[src/rtl/drv_fifo_port.sv]
// drv_fifo_port: per-driver FIFO endpoint for one slot of bs_gnrtr_n_rbtr.
// TX side is a first-word-fall-through FIFO feeding the bus driver (pndng/D_pop/pop).
// RX side captures push/D_push and hands words to a local valid/ready consumer.
// Sticky error flags and a saturating drop counter report protocol misuse.
module drv_fifo_port #(
  parameter int width = 16,
  parameter int depth = 8,
  parameter int cnt_w = $clog2(depth + 1)
) (
  input  logic             clk,
  input  logic             reset,
  // local producer -> TX FIFO
  input  logic             tx_valid,
  input  logic [width-1:0] tx_data,
  output logic             tx_ready,
  // TX FIFO -> bus driver
  output logic             pndng,
  input  logic             pop,
  output logic [width-1:0] D_pop,
  // bus driver -> RX FIFO
  input  logic             push,
  input  logic [width-1:0] D_push,
  // RX FIFO -> local consumer
  output logic             rx_valid,
  output logic [width-1:0] rx_data,
  input  logic             rx_ready,
  // status
  output logic [cnt_w-1:0] tx_count,
  output logic [cnt_w-1:0] rx_count,
  output logic             tx_underflow,
  output logic             rx_overflow,
  output logic [7:0]       rx_drop_cnt,
  input  logic             clear_err
);

  localparam int ptr_w = $clog2(depth);
  localparam logic [cnt_w-1:0] full_cnt = cnt_w'(depth);

  // ---------------------------------------------------------------------------
  // TX FIFO state
  // ---------------------------------------------------------------------------
  logic [width-1:0] r_tx_mem [depth];
  logic [ptr_w-1:0] r_tx_wr_ptr;
  logic [ptr_w-1:0] r_tx_rd_ptr;
  logic [cnt_w-1:0] r_tx_cnt;
  logic             r_tx_underflow;

  logic w_tx_push;
  logic w_tx_pop;
  logic w_tx_uf_evt;

  // Fullness and emptiness are judged on registered occupancy only, so there is
  // no combinational path from pop to tx_ready; an empty FIFO never bypasses.
  assign w_tx_push   = tx_valid && (r_tx_cnt != full_cnt);
  assign w_tx_pop    = pop && (r_tx_cnt != '0);
  assign w_tx_uf_evt = pop && (r_tx_cnt == '0);

  // TX storage write; data is only observable through the occupancy counter.
  // NOTE: storage arrays carry no reset -- stale entries are unreachable once the
  // counter is cleared, and leaving them unreset lets the array map onto plain RAM.
  always_ff @(posedge clk) begin
    if (w_tx_push) r_tx_mem[r_tx_wr_ptr] <= tx_data;
  end

  // TX pointers, occupancy and underflow flag.
  // NOTE: all sequential state uses non-blocking assignment so every register
  // samples pre-edge values regardless of block ordering.
  always_ff @(posedge clk) begin
    if (reset) begin
      r_tx_wr_ptr    <= '0;
      r_tx_rd_ptr    <= '0;
      r_tx_cnt       <= '0;
      r_tx_underflow <= 1'b0;
    end else begin
      if (w_tx_push) r_tx_wr_ptr <= r_tx_wr_ptr + ptr_w'(1);
      if (w_tx_pop)  r_tx_rd_ptr <= r_tx_rd_ptr + ptr_w'(1);
      r_tx_cnt <= r_tx_cnt + cnt_w'(w_tx_push) - cnt_w'(w_tx_pop);
      // A coincident underflow beats clear_err so the event is never lost.
      if (w_tx_uf_evt)    r_tx_underflow <= 1'b1;
      else if (clear_err) r_tx_underflow <= 1'b0;
    end
  end

  assign tx_ready     = (r_tx_cnt != full_cnt);
  assign pndng        = (r_tx_cnt != '0);
  assign D_pop        = pndng ? r_tx_mem[r_tx_rd_ptr] : '0;
  assign tx_count     = r_tx_cnt;
  assign tx_underflow = r_tx_underflow;

  // ---------------------------------------------------------------------------
  // RX FIFO state
  // ---------------------------------------------------------------------------
  logic [width-1:0] r_rx_mem [depth];
  logic [ptr_w-1:0] r_rx_wr_ptr;
  logic [ptr_w-1:0] r_rx_rd_ptr;
  logic [cnt_w-1:0] r_rx_cnt;
  logic             r_rx_overflow;
  logic [7:0]       r_rx_drop_cnt;

  logic w_rx_push;
  logic w_rx_pop;
  logic w_rx_drop;

  // A push into a full FIFO is dropped even if the consumer frees a slot on the
  // same edge: fullness is evaluated on the pre-edge occupancy.
  assign w_rx_push = push && (r_rx_cnt != full_cnt);
  assign w_rx_drop = push && (r_rx_cnt == full_cnt);
  assign w_rx_pop  = rx_ready && (r_rx_cnt != '0);

  // RX storage write.
  always_ff @(posedge clk) begin
    if (w_rx_push) r_rx_mem[r_rx_wr_ptr] <= D_push;
  end

  // RX pointers, occupancy, overflow flag and saturating drop counter.
  always_ff @(posedge clk) begin
    if (reset) begin
      r_rx_wr_ptr   <= '0;
      r_rx_rd_ptr   <= '0;
      r_rx_cnt      <= '0;
      r_rx_overflow <= 1'b0;
      r_rx_drop_cnt <= '0;
    end else begin
      if (w_rx_push) r_rx_wr_ptr <= r_rx_wr_ptr + ptr_w'(1);
      if (w_rx_pop)  r_rx_rd_ptr <= r_rx_rd_ptr + ptr_w'(1);
      r_rx_cnt <= r_rx_cnt + cnt_w'(w_rx_push) - cnt_w'(w_rx_pop);
      if (w_rx_drop) begin
        r_rx_overflow <= 1'b1;
        if (clear_err)                  r_rx_drop_cnt <= 8'd1;
        else if (r_rx_drop_cnt != 8'hFF) r_rx_drop_cnt <= r_rx_drop_cnt + 8'd1;
      end else if (clear_err) begin
        r_rx_overflow <= 1'b0;
        r_rx_drop_cnt <= '0;
      end
    end
  end

  assign rx_valid    = (r_rx_cnt != '0);
  assign rx_data     = rx_valid ? r_rx_mem[r_rx_rd_ptr] : '0;
  assign rx_count    = r_rx_cnt;
  assign rx_overflow = r_rx_overflow;
  assign rx_drop_cnt = r_rx_drop_cnt;

endmodule

[config.mk]
export PLATFORM = asap7
export DESIGN_NAME = drv_fifo_port
export DESIGN_NICKNAME = d
export VERILOG_FILES = /design/src/rtl/drv_fifo_port.sv
export SDC_FILE = /design/constraint.sdc
export NUM_CORES = 1
export LEC_CHECK = 0
export BUFFER_PORTS_ARGS = -buffer_cell BUFx2_ASAP7_75t_R
export CAP_MARGIN = 20
export CORE_MARGIN = 0.75
export CORE_UTILIZATION = 45
export CORNER = TC
export CTS_CLUSTER_SIZE = 10
export DETAILED_ROUTE_END_ITERATION = 12
export HOLD_SLACK_MARGIN = 8.0
export PLACE_DENSITY = 0.75
export SETUP_SLACK_MARGIN = 20.0
export SKIP_LAST_GASP = 1
export SYNTH_ARGS = -nofsm -noshare
export SYNTH_HDL_FRONTEND = slang
export SYNTH_SLANG_ARGS = --single-unit
[constraint.sdc]
# times in ps, capacitances in fF
create_clock -name clk -period 720 [get_ports clk]
set_input_delay 0 -clock clk [delete_from_list [all_inputs] [get_ports clk]]
set_output_delay 0 -clock clk [all_outputs]
set_load 2 [all_outputs]
==> results of run 1 <==
report_power, final:
part	internal [mW]	switching, mW	total [mW]
sequential	0.682	0.0809	0.763
clock	0.338	0.204	0.542
combinational	0.330	0.291	0.621
total	1.35	0.576	1.93
worst register-to-register path: stages, from the launching register on:
cell,delay [ps]
DFFHQNx1,74
NAND3x2,41
OA211x2,96
BUFx6f,71
AND2x2,69
AO21x1,33
BUFx2,19
cells in the final DEF (no fill, tap or decap), types with 17 or more instances in the layout:
cell and count:
DFFHQNx1 288, INVx1 243, OA211x2 142, NOR2x1 41, AND2x2 20, BUFx2 287, NAND2x1 120, AO21x2 33
OR3x1 56, BUFx16f 32, AOI21x1 83, OA21x2 25, AND4x1 17, AO21x1 244, OR4x1 23, AND3x1 160
flip-flops by register name, indices dropped and copies added, names as in the netlist, named ones only:
register,count
rx_overflow,1
r_rx_rd_ptr,3
tx_count,4
rx_count,4
r_tx_mem,128
r_tx_wr_ptr,3
r_rx_mem,128
r_tx_rd_ptr,3
r_rx_wr_ptr,3
tx_underflow,1
rx_drop_cnt,8
cell families (layout without fill, tap and decap cells):
| kind of cell | Yosys count | count (layout) | synth area share, % |
|---|---|---|---|
| AOI/OAI and AO/OA | 541 | 541 | 26.7 |
| xor gates and xnor gates | 9 | 9 | 0.696 |
| adders and majority gates | 2 | 2 | 0.197 |
| buffers and inverters | 378 | 582 | 11.2 |
| DFF | 292 | 292 | 41.1 |
| and+or+nand+nor | 457 | 457 | 20.2 |
worst max path at each step:
stage / from / endpoint / slack [ps] / cells past startpoint
after floorplan: rx_count[2] / rx_count[2] / 383 / 9
after global placement: rx_count[2] / r_rx_mem[7][4] / 330 / 5
after detailed placement: rx_count[2] / r_rx_mem[7][15] / 325 / 5
after CTS: flop / D_pop[4] / 245 / 6
after global routing: flop / rx_data[10] / 244 / 6
final: flop / rx_data[10] / 262 / 6
cell type report:
class,instances,area (um2),area share [%]
multi-input cells,1009,99.0,42.4
flip-flops and latches,292,85.2,36.5
repair buffers,286,21.7,9.30
clock buffers,49,11.8,5.04
inverters,244,10.7,4.57
well taps,158,4.61,1.97
clock inverters,3,0.642,0.275
layer usage:
layer  wire length (um)  up-vias  track usage (%)  part of all wire, %
M7                    0        -                0                    0
M6                    0        0                0                    0
M5                  101        0             1.97                  2.3
M4                  522      114             2.38                   12
M3                 2140     1021             20.1                   48
M2                 1710     8419             24.5                   38
M1                    -     6042                -                    -
through the flow:
stage	area [um2]	setup WS, ps	utilization, %	total power, mW	cells
2_1_floorplan	207	383	-	1.27	1679
3_3_place_gp	207	330	45.3	1.35	1804
3_5_place_dp	207	325	45.3	1.35	1804
4_1_cts	233	245	50.9	1.92	2039
5_1_grt	234	244	51.1	1.98	2041
6_report	234	262	51.1	1.93	2041
==> results.sh, run 1 <==
export IMPL_first_pass_iters=4
export IMPL_cts_hold_fix_buffers=183
export IMPL_ys_ff_latch=292
export IMPL_hold_viol_final=0
export IMPL_grtUsageTotal_pct=10.1
export IMPL_rsz0062_at_grt="no"
export IMPL_clock_skew_final_ps=8.63
export IMPL_synth_area_leaders="DFFHQNx1 (41%), AO21x1 (10%), OA211x2 (8.0%)"
export IMPL_yosysWarnings=1
export IMPL_syn_area_per_cell_um2=0.124
export IMPL_min_path_cells=5
export IMPL_drc=0
export IMPL_min_period_over_period_pct=63.7
export IMPL_grt_max_degree=81
export IMPL_drv_cap=0
export IMPL_syn_nets=1720
export IMPL_path_max_fanout=67
export IMPL_drt_wirelength_per_cell_um=2.19
export IMPL_crit_chain="BUFx3 -> NAND2x1 -> OA211x2 -> OR3x1 -> OA211x2 -> BUFx2"
export IMPL_clk_pin_slew_worst_paths_ps=11
export IMPL_slew_headroom_pct=22.1
export IMPL_synth_largest_area_cell="DFFHQNx1"
export IMPL_diodes=0
export IMPL_crit_top_cell="OA211x2"
export IMPL_path_delay_family="buffers and inverters"
export IMPL_drt_vias_per_instance=7.64
export IMPL_fmax_mhz=2180
export IMPL_power_leakage_nw=213
export IMPL_maxSlewViolCount=0
export IMPL_clk_path_buf_depth=3
export IMPL_worstSkewPairLatency_ps=90
export IMPL_end_kind="primary output"
export IMPL_synth_top_cells_by_count="DFFHQNx1 (292), AO21x1 (244), INVx1 (243), AND3x1 (160), OA211x2 (142)"
export IMPL_arrival_ps=458
export IMPL_ctsResizeCount=0
export IMPL_critPathKind="reg2out"
export IMPL_slowest_delay_ps=104
export IMPL_slowest_stage="BUFx3"
export IMPL_crit_buf_inv=2
export IMPL_p_per_area_nw_per_um2=8250
export IMPL_fp_coreArea_um2=457
export IMPL_rrSetupSlack_ps=301
export IMPL_outcome="finished clean"
export IMPL_die_y_um=23.0
export IMPL_cp_start_kind="flop"
export IMPL_ys_async_sr_fraction_pct=0
export IMPL_ant_nets=0
export IMPL_period_needed_ps=458
export IMPL_min_to="tx_count[0]"
export IMPL_die_area_um2=527
export IMPL_fillers=2156
export IMPL_drive_gt1_share_pct=31.3
export IMPL_vias=15600
export IMPL_tightest_slew_ps=249
export IMPL_die_width_um=23.0
export IMPL_tns_ps=0
export IMPL_rr_worst_depth=6
export IMPL_place_congestion=0.542
export IMPL_grt_pass1_wl_mm=7.07
export IMPL_rows=79
export IMPL_io_buffers=91
export IMPL_r2r_end="r_rx_mem[7][7]"
export IMPL_finalSetupViolations=0
export IMPL_required_ps=720
export IMPL_clock_sinks=292
export IMPL_yosysTopAreaCellShare_pct=41.1
export IMPL_cts_tree="built"
export IMPL_grt_overflow=0
export IMPL_routed_wl_mm=4.47
export IMPL_root_buffer="BUFx8"
export IMPL_first_iter_violations=415
export IMPL_area_growth_pct=12.7
export IMPL_initial_utilization_pct=45.3
export IMPL_hold_class="in2reg"
export IMPL_hp_start="tx_valid"
export IMPL_postCtsSetupBuffers=0
export IMPL_synth_most_common_cell="DFFHQNx1"
export IMPL_pin_count=92
export IMPL_synth_ff_type="DFFHQNx1"
export IMPL_worst_hold_slack_ps=13.4
export IMPL_first_global_vias=14100
export IMPL_vdd_drop_max_uv=4870
export IMPL_cts_buffers=35
export IMPL_cts_htree_levels=2
export IMPL_synth_cell_types=37
export IMPL_hpwl_mm=2.57
export IMPL_final_nets=1909
export IMPL_netlist_instances=1679
export IMPL_netlist_area_um2=207
export IMPL_synth_seq_area_share_pct=41.1
export IMPL_r2r_start="rx_count[2]"
(Power assumes the default switching activity.)
==> run 2: changes to the inputs <==
Settings changed: PLACE_DENSITY 0.75 to 0.77.
Clock period 720 ps to 380 ps, I/O delays scaled along.
==> run 2 against run 1 <==
  * Cell count is 1.5% higher
  * Flip-flop and latch count stayed put
  * Sequential share of layout area is 0.72 points lower
  * Worst setup slack worse by 230 ps
  * Clock power is 90% higher
  * Sequential power is 89% higher
  * Routed wire length is 4.9% higher
  * Critical path type unchanged
  * Largest power group unchanged
==> results.sh, run 2 (synthesized netlist as in run 1, its figures left out) <==
export IMPL_worstSkewPairLatency_ps=91
export IMPL_grt_max_degree=129
export IMPL_diodes=0
export IMPL_cts_buffers=35
export IMPL_vias=15900
export IMPL_grt_pass1_wl_mm=7.09
export IMPL_hold_viol_final=0
export IMPL_crit_chain="BUFx6f -> BUFx16f -> OA211x2 -> OR3x1 -> AND3x1 -> BUFx2"
export IMPL_ant_nets=0
export IMPL_first_global_vias=14600
export IMPL_drive_gt1_share_pct=32.9
export IMPL_grtUsageTotal_pct=10.1
export IMPL_vdd_drop_max_uv=9240
export IMPL_drv_cap=0
export IMPL_drc=0
export IMPL_wl_m2_mm=1.63
export IMPL_finalNonFillerCells=2072
export IMPL_cts_htree_levels=2
export IMPL_clk_pin_slew_worst_paths_ps=11
export IMPL_fmax_mhz=2850
export IMPL_tightest_slew_ps=160
export IMPL_top_layer="M6"
export IMPL_routed_wl_mm=4.69
export IMPL_period_needed_ps=351
export IMPL_die_y_um=23.0
export IMPL_outcome="finished clean"
export IMPL_final_nets=1941
export IMPL_slowest_delay_ps=75
export IMPL_root_buffer="BUFx8"
export IMPL_layout_setup_ws_ps=28.5
export IMPL_clock_sinks=292
export IMPL_cts_tree="built"
export IMPL_dp_cells=1824
export IMPL_p_per_area_nw_per_um2=15500
export IMPL_place_congestion=0.568
export IMPL_rows=79
export IMPL_placed_cell_area_um2=209
export IMPL_required_ps=380
export IMPL_wl_m3_mm=2.31
export IMPL_die_area_um2=527
export IMPL_io_buffers=91
export IMPL_finalSetupViolations=0
export IMPL_slew_headroom_pct=50.1
export IMPL_area_growth_pct=15.0
export IMPL_hpwl_mm=2.66
export IMPL_final_cell_mix="BUFx2 (289), DFFHQNx1 (285), AO21x1 (244)"
export IMPL_die_width_um=23.0
export IMPL_final_common_cell="BUFx2"
export IMPL_rsz0062_at_grt="no"
export IMPL_power_leakage_nw=223
export IMPL_slowest_stage="DFFHQNx3"
export IMPL_tns_ps=0
export IMPL_maxSlewViolCount=0
export IMPL_fp_coreArea_um2=457
export IMPL_critPathKind="reg2out"
export IMPL_cp_start_kind="flop"
export IMPL_drt_wirelength_per_cell_um=2.26
export IMPL_pin_count=92
export IMPL_arrival_ps=351
export IMPL_dp_slack_ps=41.0
export IMPL_first_iter_violations=370
export IMPL_initial_utilization_pct=45.3
export IMPL_wl_m4_um=627
export IMPL_hold_class="in2reg"
export IMPL_clock_skew_final_ps=9.30
export IMPL_finalPower_mw=3.71
export IMPL_end_kind="primary output"
export IMPL_first_pass_iters=4
export IMPL_drt_vias_per_instance=7.67
export IMPL_final_cell_area_um2=238
export IMPL_clk_path_buf_depth=3
export IMPL_min_period_over_period_pct=92.5
export IMPL_grt_overflow=0
export IMPL_path_max_fanout=64
export IMPL_fillers=2120
==> run 2: cell count changes in the layout (fill, tap and decap cells not counted), moves of 2 or more <==
cell	change
NAND2x2	+2
BUFx6f	+4
INVx2	+4
BUFx16f	+3
BUFx3	+16
DFFHQNx2	+3
INVx1	-5
BUFx2	+2
DFFHQNx1	-3
BUFx8	+2
BUFx12f	+3
NAND2x1	-2
==> run 2: metal layers <==
metal  vias up  global-route usage (%)
M7           -                       0
M6           0                       0
M5           2                    2.14
M4         157                    3.01
M3        1171                    20.9
M2        8450                    22.9
M1        6106                       -
==> run 2: repair_timing <==
action,CTS,global route
setup buffers,0,4
resized for setup,11,21
endpoints found under the setup margin,32,32
hold buffers,186,0
pin swaps,0,14
gates cloned,0,7
hold endpoints to repair,285,0
==> run 2: per-stage QoR <==
stage          util, %  hold slack (ps)
2_1_floorplan        -             8.20
3_3_place_gp      45.8             25.6
3_5_place_dp      45.8             26.0
4_1_cts           51.5             8.64
5_1_grt           52.1             11.1
6_report          52.1             10.9
==> run 2: cell type report <==
cell class / instances / area (um2) / area share (%)
multi-input combinational: 1009 / 99.1 / 41.6
sequential: 292 / 85.3 / 35.8
timing repair buffer: 318 / 26.1 / 11.0
clock buffer: 48 / 11.7 / 4.90
inverter: 244 / 10.8 / 4.52
tap: 158 / 4.61 / 1.93
clock inverter: 3 / 0.846 / 0.355
==> run 2: power by group <==
| group | switching [mW] | internal (mW) |
|---|---|---|
| clock | 0.389 | 0.637 |
| combinational | 0.585 | 0.656 |
| sequential | 0.145 | 1.29 |
==> run 2: worst paths after layout <==
check	from	end	slack [ps]	depth (start not counted)
max	flop	D_pop[8]	29	6
min	tx_valid	tx_count[3]	11	6
max reg2reg	rx_count[3]	rx_count[2]	47	8
min reg2reg	r_tx_mem[7][5]	r_tx_mem[7][5]	65	2
==> run 2: critical path, delay by kind of cell (launching register included) <==
kind | cells | cell delay (ps)
compound gates | 1 | 43
buf+inv | 3 | 76
flops | 1 | 75
simple gates | 2 | 55
==> run 3: changes to the inputs <==
Settings changed: CORE_UTILIZATION 45 to 55, PLACE_DENSITY 0.77 to 0.89, SETUP_SLACK_MARGIN 20.0 to 15.0.
==> run 3 against run 2 <==
  * Fmax fell by 4.8%
  * Non-clock buffer count increased by 43
  * Flip-flop and latch count is the same
  * Sequential share of layout area grew 0.28 points
  * Final area is 0.79% lower
  * Core utilization increased by 12 points
  * Worst hold slack better by 4.5 ps
==> results.sh, run 3 (synthesized netlist as in run 1, its figures left out) <==
export IMPL_area_growth_pct=14.1
export IMPL_die_width_um=20.9
export IMPL_clock_skew_final_ps=7.02
export IMPL_ant_nets=0
export IMPL_die_y_um=20.9
export IMPL_placed_cell_area_um2=209
export IMPL_clk_path_buf_depth=3
export IMPL_initial_utilization_pct=55.8
export IMPL_first_pass_iters=4
export IMPL_slew_headroom_pct=47.6
export IMPL_path_max_fanout=40
export IMPL_grt_max_degree=129
export IMPL_first_global_vias=15300
export IMPL_clock_sinks=292
export IMPL_cp_start_kind="flop"
export IMPL_hold_viol_final=0
export IMPL_root_buffer="BUFx4"
export IMPL_clk_pin_slew_worst_paths_ps=17
export IMPL_slowest_stage="DFFHQNx2"
export IMPL_grtUsageTotal_pct=12.8
export IMPL_multiInputGateArea_um2=99.0
export IMPL_end_kind="primary output"
export IMPL_vdd_drop_max_uv=4840
export IMPL_cts_buffers=36
export IMPL_fp_coreArea_um2=372
export IMPL_final_cell_mix="BUFx2 (333), DFFHQNx1 (286), AO21x1 (244)"
export IMPL_rsz0062_at_grt="yes"
export IMPL_crit_chain="BUFx16f -> OA211x2 -> OR3x1 -> OA211x2 -> BUFx2"
export IMPL_worst_hold_slack_ps=15.4
export IMPL_tns_ps=0
export IMPL_grt_overflow=0
export IMPL_min_path_cells=7
export IMPL_arrival_ps=369
export IMPL_worstSkewPairLatency_ps=96
export IMPL_regArea_um2=85.2
export IMPL_slowest_delay_ps=72
export IMPL_drt_wirelength_per_cell_um=2.34
export IMPL_die_area_um2=437
export IMPL_tightest_slew_ps=168
export IMPL_fmax_mhz=2710
export IMPL_drc=0
export IMPL_first_iter_violations=487
export IMPL_final_cell_area_um2=237
export IMPL_io_buffers=91
export IMPL_power_leakage_nw=218
export IMPL_period_needed_ps=369
export IMPL_routed_wl_mm=4.94
export IMPL_finalSetupViolations=0
export IMPL_rows=71
export IMPL_rr_worst_depth=9
export IMPL_diodes=0
export IMPL_critPathKind="reg2out"
export IMPL_hold_class="in2reg"
export IMPL_drive_gt1_share_pct=34.5
export IMPL_maxSlewViolCount=0
export IMPL_drv_cap=0
export IMPL_grt_pass1_wl_mm=7.36
export IMPL_p_per_area_nw_per_um2=14400
export IMPL_hpwl_mm=2.68
export IMPL_cts_tree="built"
export IMPL_place_congestion=0.550
export IMPL_crit_top_cell="OA211x2"
export IMPL_final_util_pct=63.7
export IMPL_final_common_cell="BUFx2"
export IMPL_fillers=1574
export IMPL_min_period_over_period_pct=97.2
export IMPL_vias=16600
export IMPL_required_ps=380
export IMPL_outcome="finished clean"
export IMPL_final_nets=1985
export IMPL_cts_htree_levels=2
export IMPL_drt_vias_per_instance=7.88
export IMPL_pin_count=92
## run 3: worst max-delay path: cells and delay by family, from the launching register on
| family | cells | cell delay, ps |
|---|---|---|
| AOI/OAI and AO/OA | 2 | 88 |
| buffers and inverters | 2 | 59 |
| DFF | 1 | 72 |
| and+or+nand+nor | 1 | 30 |
## run 3: area by class of cell
class                      instances  area share (%)
multi-input combinational       1009            41.9
sequential                       292            36.0
timing repair buffer             361            12.5
inverter                         244            4.55
clock buffer                      56            3.24
tap                              142            1.75
clock inverter                     3          0.0925
## run 3: timing repair
| item | 4_1_cts | 5_1_grt |
|---|---|---|
| resized for setup | 9 | 19 |
| setup buffers | 0 | 8 |
| endpoints found under the setup margin | 32 | 32 |
| endpoints found under the hold margin | 289 | 0 |
| cloned | 0 | 7 |
| hold buffers | 225 | 0 |
| pin swaps | 0 | 18 |
## run 3: path summary, 6_finish.rpt
path	from	end	slack, ps
max	flop	rx_data[3]	11
min	reset	rx_overflow	15
max reg2reg	rx_count[0]	rx_count[2]	33
min reg2reg	r_rx_rd_ptr[1]	flop	64
## run 3: layer usage
layer / part of all wire (%) / track usage (%) / routed length, um
M2: 31 / 28.5 / 1520
M3: 51 / 27.5 / 2500
M4: 16 / 3.05 / 766
M5: 3.0 / 2.95 / 149
M6: 0 / 0 / 0
M7: 0 / 0 / 0
## run 3: power breakdown
part           internal, mW  switching (mW)
clock network         0.369           0.322
logic                 0.671           0.598
registers              1.29           0.150
total                  2.33            1.07
## run 3: metrics by stage
step	worst slack (ps)	total power, mW	cells
after floorplan	42.7	2.41	1679
after global placement	50.8	2.56	1808
after detailed placement	40.4	2.58	1808
after CTS	15.8	3.32	2092
after global routing	5.30	3.48	2107
final	10.8	3.40	2107
